File: src/rtl/pipe_ctrl.sv
// Pipeline stall/flush/hazard controller with order tagging and retire tracking.
// Optional performance counters are enabled by defining PIPE_CTRL_PERF_EN.
module pipe_ctrl #(
  parameter int NUM_STAGES  = 5,
  parameter int HAZ_STAGE   = 1,
  parameter int FLUSH_STAGE = 2,
  parameter int ORDER_W     = 64
) (
  input  logic                  clk,
  input  logic                  rst,
  input  logic                  imem_stall,
  input  logic                  dmem_stall,
  input  logic                  load_hazard,
  input  logic                  flush,
  input  logic                  fetch_valid,
  output logic [NUM_STAGES-1:0] stage_we,
  output logic [NUM_STAGES-1:0] stage_valid,
  output logic [ORDER_W-1:0]    fetch_order,
  output logic                  retire_valid,
  output logic [ORDER_W-1:0]    retire_order,
  output logic [31:0]           perf_stall_cyc,
  output logic [31:0]           perf_flush_cnt
);

  if (!(HAZ_STAGE >= 0 && HAZ_STAGE < FLUSH_STAGE && FLUSH_STAGE <= NUM_STAGES - 2)) begin : g_param_check
    $error("pipe_ctrl: illegal HAZ_STAGE/FLUSH_STAGE/NUM_STAGES combination");
  end

  logic                  g;
  logic                  accept;
  logic [NUM_STAGES-1:0] valid_q;
  logic [NUM_STAGES-1:0] valid_nxt;
  logic                  ret_done_q;
  logic [ORDER_W-1:0]    fetch_cnt_q;
  logic [ORDER_W-1:0]    retire_cnt_q;

  assign g      = imem_stall | dmem_stall;
  assign accept = fetch_valid & ~g & ~flush & ~load_hazard;

  // Flush wins over the hazard, so the hazard only freezes the front when no flush is present.
  always_comb begin
    stage_we = '0;
    if (!g) begin
      for (int i = 0; i < NUM_STAGES; i++) begin
        stage_we[i] = (i <= HAZ_STAGE) ? ~(load_hazard & ~flush) : 1'b1;
      end
    end
  end

  always_comb begin
    valid_nxt = valid_q;
    if (!g) begin
      valid_nxt = {valid_q[NUM_STAGES-2:0], fetch_valid};
      if (flush) begin
        for (int i = 0; i < NUM_STAGES; i++) begin
          if (i <= FLUSH_STAGE) valid_nxt[i] = 1'b0;
        end
      end else if (load_hazard) begin
        for (int i = 0; i < NUM_STAGES; i++) begin
          if (i <= HAZ_STAGE) valid_nxt[i] = valid_q[i];
          else if (i == HAZ_STAGE + 1) valid_nxt[i] = 1'b0;
        end
      end
    end
  end

  assign retire_valid = valid_q[NUM_STAGES-1] & ~ret_done_q;

  always_ff @(posedge clk) begin
    if (rst) begin
      valid_q      <= '0;
      ret_done_q   <= 1'b0;
      fetch_cnt_q  <= '0;
      retire_cnt_q <= '0;
    end else begin
      valid_q <= valid_nxt;
      // A writeback held by a stall has already retired; remember it until the pipe moves.
      if (g) begin
        if (retire_valid) ret_done_q <= 1'b1;
      end else begin
        ret_done_q <= 1'b0;
      end
      if (accept)       fetch_cnt_q  <= fetch_cnt_q + 1'b1;
      if (retire_valid) retire_cnt_q <= retire_cnt_q + 1'b1;
    end
  end

  assign stage_valid  = valid_q;
  assign fetch_order  = fetch_cnt_q;
  assign retire_order = retire_cnt_q;

`ifdef PIPE_CTRL_PERF_EN
  logic [31:0] stall_cyc_q;
  logic [31:0] flush_cnt_q;

  always_ff @(posedge clk) begin
    if (rst) begin
      stall_cyc_q <= '0;
      flush_cnt_q <= '0;
    end else begin
      if ((g | load_hazard) && stall_cyc_q != 32'hFFFF_FFFF) stall_cyc_q <= stall_cyc_q + 32'd1;
      if (!g && flush && flush_cnt_q != 32'hFFFF_FFFF)       flush_cnt_q <= flush_cnt_q + 32'd1;
    end
  end

  assign perf_stall_cyc = stall_cyc_q;
  assign perf_flush_cnt = flush_cnt_q;
`else
  assign perf_stall_cyc = 32'd0;
  assign perf_flush_cnt = 32'd0;
`endif

endmodule

File: config.mk
export PLATFORM = ihp-sg13g2
export DESIGN_NAME = pipe_ctrl
export DESIGN_NICKNAME = d
export VERILOG_FILES = /design/src/rtl/pipe_ctrl.sv
export SDC_FILE = /design/constraint.sdc
export NUM_CORES = 1
export LEC_CHECK = 0
export BUFFER_PORTS_ARGS = -buffer_cell sg13g2_buf_2
export CORE_AREA = 18 18 192 195
export DETAILED_ROUTE_END_ITERATION = 16
export DIE_AREA = 0 0 210 213
export GPL_ROUTABILITY_DRIVEN = 0
export MAX_ROUTING_LAYER = Metal4
export PLACE_DENSITY_LB_ADDON = 0.08
export REMOVE_ABC_BUFFERS = 1
export SKIP_LAST_GASP = 1
export SLEW_MARGIN = 25
export SYNTH_ARGS = -nofsm -noshare
export SYNTH_HDL_FRONTEND = slang
export SYNTH_SLANG_ARGS = --single-unit
File: constraint.sdc
create_clock -name clk -period 2.7 [get_ports clk]
set_input_delay 0.54 -clock clk [delete_from_list [all_inputs] [get_ports clk]]
set_output_delay 0.54 -clock clk [all_outputs]
set_load 0.02 [all_outputs]
**Word-level counts from Yosys, hierarchy flattened**

Cells that the tools add are included.

- Memory bits (writable): 0
- Output and inout port bits: 203
- Register bits after elaboration: 134
- Latch bits: 0
- ROM bits: 0
- Logic and storage cells: 24
- Memories kept: 0

- Multiplexer cells: 3
- Bitwise gates (word level): 11
- Div/mod/pow operators: 0
- Magnitude comparators: 0
- Reduce and logical (&&, ||, !) cells: 2
- Multipliers: 0
- $add $sub $neg: 2
- Equality and inequality tests: 1
- Shift operators: 0

Operators with widths:

| kind | number |
|---|---|
| 64-bit by 1-bit adder with 64-bit output (second input constant) | 2 |
| 3-bit 2-to-1 mux | 2 |
| 1-bit bitwise AND | 5 |
| 5-bit 2-to-1 mux | 1 |
| 1-bit NOT | 5 |
| 2-bit by 1-bit != test with 1-bit output (second input constant) | 1 |
| 2-bit AND reduction | 1 |
| 2-bit OR reduction | 1 |
| 1-bit bitwise OR | 1 |

**Logic depth before layout (Yosys ltp)**

Gate-level depths: netlist (run 1).

- Depth after elaboration: 5
- Gate-level depth with buffers: 9

**Worst setup path before layout (run 1)**

Ideal clock, no wire load.

- Path type: input-to-output
- Start: input imem_stall
- End: output stage_we[1]
- Stages: 6
- Arrival: 1224 ps
- Setup slack: 936 ps
- Path buffers: 2
- Cell sequence: or2_1 > buf_1 > inv_1 > o21ai_1 > inv_1 > buf_1

- Cells in the longest elaborated chain, start to end: 2

Ends and longest elaborated chain:

| item | line | text |
|---|---|---|
| start, declared | 11 | `input logic imem_stall,` |
| 1-bit bitwise OR | 37 | `assign g = imem_stall \| dmem_stall;` |
| 5-bit 2-to-1 mux | 43 | `if (!g) begin` |
| end, declared | 16 | `output logic [NUM_STAGES-1:0] stage_we,` |

Every way passes these cells.

**Worst setup path in the final report (run 1)**

- Start: register retire_cnt_q[3], in the netlist retire_order[3]
- End: register retire_cnt_q[53], in the netlist retire_order[53]

- Cells in the longest elaborated chain, start to end: 1

Ends and longest elaborated chain:

| item | line | text |
|---|---|---|
| start, declared | 35 | `logic [ORDER_W-1:0] retire_cnt_q;` |
| start signal, assigned | 84 | `if (retire_valid) retire_cnt_q <= retire_cnt_q + 1'b1;` |
| 64-bit by 1-bit adder with 64-bit output | 84 |  |

Every way passes these cells.
A chain may end at the register's enable or synchronous reset.

==> flow_summary.yaml, run 1 <==
outcome:
  status: "complete, but fails checks"
  violations: "fanout limit"
cts:
  clk_pin_slew_ns: 0.02
  cts_hold_buf: 0
  tritoncts: "done"
  htree_levels: 5
  root_buffer: "buf_8"
  numClockSinks: 134
  clk_latency_ns: 0.36
  cts_setup_buffers: 0
  cts_buffers: 49
  post_cts_resized: 0
  cts.path.max_buffers: 3
layout:
  area_delta_synth_final_pct: 27.5
  fin_nets: 1156
  drive_above_1_share_pct: 17.7
  n_fill_cell: 1695
  instances_no_fill: 1153
  final_util_pct: 56.3
  diodes: 0
critical_path:
  crit_start: "retire_order[3]"
  worst-setup-path-type: "reg -> reg"
  cp_slowest_cell: "nand4_1"
  r2r_slack_ns: 0.80
  cp_max_fo: 8
  cp-end-kind: "flip-flop"
  reg2reg_to: "retire_order[53]"
  crit_end: "retire_order[53]"
  r2r-start: "retire_order[3]"
  crit_chain: "nand4_1, nor4_2, nand4_1, buf_1, or3_1, a21oi_1"
  cp_common_cell: "nand4_1"
  cp-start-kind: "flip-flop"
  required_ns: 2.93
  cpPeakStageDelay_ns: 0.47
  arrival_ns: 2.13
  r2r_cells: 6
grt:
  antenna_found_initial: 0
  grt_max_degree: 17
  grt_pass1_vias: 6292
  grt_pass1_wl_um: 41000
  gr-total-overflow: 0
  grt_usage_pct: 10.9
  metal3_usage_pct: 12.6
  use_metal4_pct: 0.0400
  grt_util_metal2_pct: 19.6
  busiest_layer: "Metal2"
timing:
  slew-limit-headroom_pct: 82.9
  hold_viol: 0
  finalCritPeriodShare_pct: 70.2
  fin_worst_skew_ns: 0.00574
  drv_fanout: 1
  min_period_ns: 1.90
  rsz0062_at_grt: "false"
  slew_violations: 0
  fmax_ghz: 0.527
  setup_viol: 0
  tightest_slew_ns: 0.429
yosys:
  syn_inst: 826
  yosysWarningCount: 1
  seq_area_frac_synth_pct: 49.2
  synth_top_area_share_pct: 49.2
  syn_avg_cell_area_um2: 16.2
  syn_area_mm2: 0.0133
  ys_seq_elements: 134
  synthTopCellsByCount: "dfrbpq_1, buf_1, nor2_1, nand4_1, a21oi_1"
  yosysTopAreaCell: "dfrbpq_1"
  synth_cell_types: 32
  yosysMostFrequentCell: "dfrbpq_1"
  synthTopCellsByArea: "dfrbpq_1, nand4_1, xor2_1"
  synth_flop_cell: "dfrbpq_1"
floorplan:
  die_y_um: 213
  start_util_pct: 44.2
  n_tap_cell: 0
  io_pins: 210
  die_w_um: 210
  rows: 46
  core_mm2: 0.0302
  die-area_mm2: 0.0447
routing:
  vias: 6138
  drtIter0Drc: 215
  routed_wl_um: 26600
  wl_per_cell_um: 23.1
  drc: 0
  firstDrtPassIters: 4
  drtAntennaViolNets: 0
  vias_per_cell: 5.32
power_and_ir_drop:
  power_mw: 5.26
  vdd_drop_max_uv: 3520
  leakage_nw: 905
  power_density_mw_per_mm2: 310
job:
  cap_viol_max_count: 0
placement:
  numPortBuffers: 145
  place_hpwl_um: 20800
  dp_cells: 1098
min_path:
  hp-class: "reg -> reg"
-- sequential cells by signal, indices dropped and copies added (netlist names) --
register and count:
retire_order 64, fetch_order 64, stage_valid 5, ret_done_q 1
-- layout by cell type, fill, tap and decap left out --
cell	Yosys	layout
buf_2	14	145
dfrbpq_1	134	134
tiehi	1	134
nor2_1	87	87
nand4_1	69	69
tielo	1	64
a21oi_1	54	54
o21ai_1	52	52
xor2_1	50	50
buf_1	97	50
or3_1	48	48
nand3_1	42	42
nand2_1	38	38
buf_8	3	33
inv_1	26	32
xnor2_1	22	22
and2_1	16	16
buf_16	0	16
nor4_1	14	14
nor3_1	11	11
nor2b_1	8	8
and4_1	8	8
nor4_2	6	6
and3_1	4	4
mux2_1	4	4
or2_1	3	3
nor3_2	2	2
a22oi_1	2	2
nand3b_1	1	1
or4_1	1	1
a21oi_2	1	1
a21o_1	1	1
buf_4	6	1
-- stage by stage --
step	setup slack [ns]	setup TNS, ns	cell area [µm²]	hold slack, ns
6_report	0.804	0	17000	0.309
5_1_grt	0.522	0	17000	0.331
4_1_cts	0.740	0	17000	0.317
3_5_place_dp	0.555	0	15500	0.312
3_3_place_gp	0.585	0	15500	0.296
2_1_floorplan	-0.449	-9.61	13800	0.292
-- power breakdown --
group | total [mW] | internal [mW] | switching, mW
Combinational | 0.101 | 0.0107 | 0.0902
Sequential | 2.69 | 2.69 | 0.000449
Clock | 2.47 | 1.76 | 0.711
-- per-layer routing --
layer   up-vias  routed length, µm
Metal5        -                  0
Metal4        0                395
Metal3       64              12000
Metal2     2706              14300
Metal1     3368                  -
-- area by class of cell --
| cell class | count | area, µm² | share of cell area [%] |
|---|---|---|---|
| Clock buffer | 49 | 1500 | 8.85 |
| Clock inverter | 6 | 32.7 | 0.192 |
| Inverter | 26 | 142 | 0.832 |
| Multi-Input combinational cell | 544 | 5630 | 33.1 |
| Sequential cell | 134 | 6560 | 38.6 |
| Tie cell | 198 | 1440 | 8.45 |
| Timing Repair Buffer | 196 | 1690 | 9.96 |
-- critical path, delay by kind of cell, from the launching register on --
| kind | cells | cell delay (ns) |
|---|---|---|
| simple gates | 4 | 1.24 |
| buf+inv | 1 | 0.23 |
| compound gates | 1 | 0.08 |
| flops | 1 | 0.22 |
-- cells by family after synthesis --
group	Yosys count	synth area share, %
AOI/OAI and AO/OA	110	7.57
xor gates and xnor gates	72	7.83
buffers and inverters	146	8.47
DFF	134	49.2
muxes	4	0.544
other	2	0.109
and+or+nand+nor	358	26.3
-- worst min path at each step --
stage / startpoint / endpoint / depth (start not counted)
global placement: stage_valid[3] / stage_valid[4] / 2
global route: stage_valid[3] / stage_valid[3] / 2
finish: stage_valid[3] / stage_valid[4] / 2
floorplan: ret_done_q / ret_done_q / 2
CTS: stage_valid[3] / stage_valid[4] / 2
detailed placement: stage_valid[3] / stage_valid[3] / 2
(Power assumes the default switching activity.)
==> run 2, diff against run 1 <==
==> constraint.sdc (replaced) <==
create_clock -name clk -period 1.85 [get_ports clk]
set_input_delay 0.37 -clock clk [delete_from_list [all_inputs] [get_ports clk]]
set_output_delay 0.37 -clock clk [all_outputs]
set_load 0.02 [all_outputs]
==> flow_summary.yaml, run 2 (same netlist as run 1, synthesis figures left out) <==
outcome:
  status: "complete, but fails checks"
  violations: "fanout limit"
timing:
  fin_worst_skew_ns: 0.00786
  rsz0062_at_grt: "false"
  tightest_slew_ns: 0.398
  setup_viol: 0
  finalCritPeriodShare_pct: 88.4
  slew-limit-headroom_pct: 84.1
  fmax_ghz: 0.611
  min_period_ns: 1.64
  slew_violations: 0
  hold_viol: 0
  hold_slack_ns: 0.238
  setup_tns_ns: 0
  drv_fanout: 1
cts:
  htree_levels: 5
  cts.path.max_buffers: 3
  clk_latency_ns: 0.37
  numClockSinks: 134
  cts_buffers: 49
  root_buffer: "buf_8"
  clk_pin_slew_ns: 0.02
  tritoncts: "done"
routing:
  routed_wl_um: 26700
  drtIter0Drc: 234
  firstDrtPassIters: 4
  wl_per_cell_um: 22.5
  vias: 6214
  vias_per_cell: 5.25
  drc: 0
  drtAntennaViolNets: 0
power_and_ir_drop:
  p_seq_share_pct: 51.0
  p_sw_mw: 1.18
  p_int_mw: 6.51
  clkPwrFrac_pct: 47.0
  combPwrFrac_pct: 2.0
  leakage_nw: 892
  vdd_drop_max_uv: 7700
  power_density_mw_per_mm2: 445
  p_sw_share_pct: 15.4
layout:
  layout_commonest_cell: "buf_2"
  mostFrequentLayoutCells: "buf_2, dfrbpq_1, tiehi"
  area_delta_synth_final_pct: 29.7
  drive_above_1_share_pct: 17.9
  diodes: 0
  fin_nets: 1187
grt:
  grt_usage_pct: 11.0
  grt_pass1_vias: 6447
  grt_max_degree: 17
  gr-total-overflow: 0
  grt_pass1_wl_um: 41800
  antenna_found_initial: 0
min_path:
  worstHoldStart: "fetch_valid"
  hp-class: "in -> reg"
critical_path:
  r2r-start: "fetch_order[5]"
  cp-start-kind: "flip-flop"
  required_ns: 2.09
  cp_common_cell: "buf_1"
  crit_chain: "nand4_1, nor4_2, buf_2, buf_1, buf_1, nand3_1, or3_1, a21oi_1"
  crit_start: "fetch_order[5]"
  cp-end-kind: "flip-flop"
  cp_slowest_cell: "dfrbpq_1"
  crit_end: "fetch_order[23]"
  cp_max_fo: 8
  r2r_slack_ns: 0.21
  worst-setup-path-type: "reg -> reg"
  arrival_ns: 1.87
  r2r_cells: 8
  reg2reg_to: "fetch_order[23]"
  cpPeakStageDelay_ns: 0.26
floorplan:
  die_w_um: 210
  core_mm2: 0.0302
  io_pins: 210
  n_tap_cell: 0
  die-area_mm2: 0.0447
  rows: 46
  die_y_um: 213
  start_util_pct: 44.2
job:
  cap_viol_max_count: 0
placement:
  place_hpwl_um: 21100
  numPortBuffers: 145
[run 2: cell count changes in the layout (fill, tap and decap cells not counted), sizes merged]
| cell | previous run | this run |
|---|---|---|
| buf | 245 | 276 |
[run 2: power groups by stage]
stage	logic [mW]	registers [mW]	clock network, mW
floorplan	0.0853	3.96	0
global placement	0.140	3.96	0
detailed placement	0.140	3.96	0
CTS	0.140	3.93	3.68
global route	0.171	3.93	3.83
finish	0.152	3.93	3.62
[run 2: cell type report]
| cell class | instances | area [µm²] |
|---|---|---|
| tie | 198 | 1440 |
| clock buffer | 49 | 1500 |
| inverter | 26 | 142 |
| multi-input combinational | 544 | 5640 |
| clock inverter | 6 | 32.7 |
| fill | 1701 | 12900 |
| timing repair buffer | 227 | 1980 |
| sequential | 134 | 6560 |
[run 2: repair_timing]
| item | 4_1_cts | 5_1_grt |
|---|---|---|
| gates resized for setup | 0 | 1 |
| endpoints found under the hold margin | 0 | 0 |
| setup buffers | 0 | 1 |
| hold buffers | 0 | 0 |
| setup endpoints to repair | 0 | 2 |
[run 2: critical path: cells and delay by family, from the launching register on]
family                 cells  cell delay, ns
AOI/OAI and AO/OA          1            0.07
buffers and inverters      3            0.44
DFF                        1            0.26
and+or+nand+nor            4            0.73
[run 2: per-stage QoR]
| stage | util, % | power [mW] | std cells | worst slack, ns | instance area, µm² |
|---|---|---|---|---|---|
| 3_3_place_gp | 52.1 | 4.10 | 1128 | 0.0196 | 15700 |
| 3_5_place_dp | 52.1 | 4.10 | 1128 | 0.00276 | 15700 |
| 4_1_cts | 57.2 | 7.75 | 1183 | 0.138 | 17300 |
| 2_1_floorplan | - | 4.04 | 902 | -1.30 | 13800 |
| 5_1_grt | 57.3 | 7.93 | 1184 | 0.0730 | 17300 |
| 6_report | 57.3 | 7.70 | 1184 | 0.214 | 17300 |
[run 2: worst min path at each step]
stage / to / cells past startpoint
after floorplan: ret_done_q / 2
after global placement: stage_valid[4] / 2
after detailed placement: stage_valid[4] / 2
after CTS: stage_valid[0] / 3
after global routing: stage_valid[0] / 3
final: stage_valid[0] / 3
[run 2: per-layer routing]
layer / GRT usage [%] / vias up / wire length [µm]
Metal1: - / 3421 / -
Metal2: 19.5 / 2751 / 14500
Metal3: 12.8 / 42 / 12100
Metal4: 0 / 0 / 170
Metal5: - / - / 0
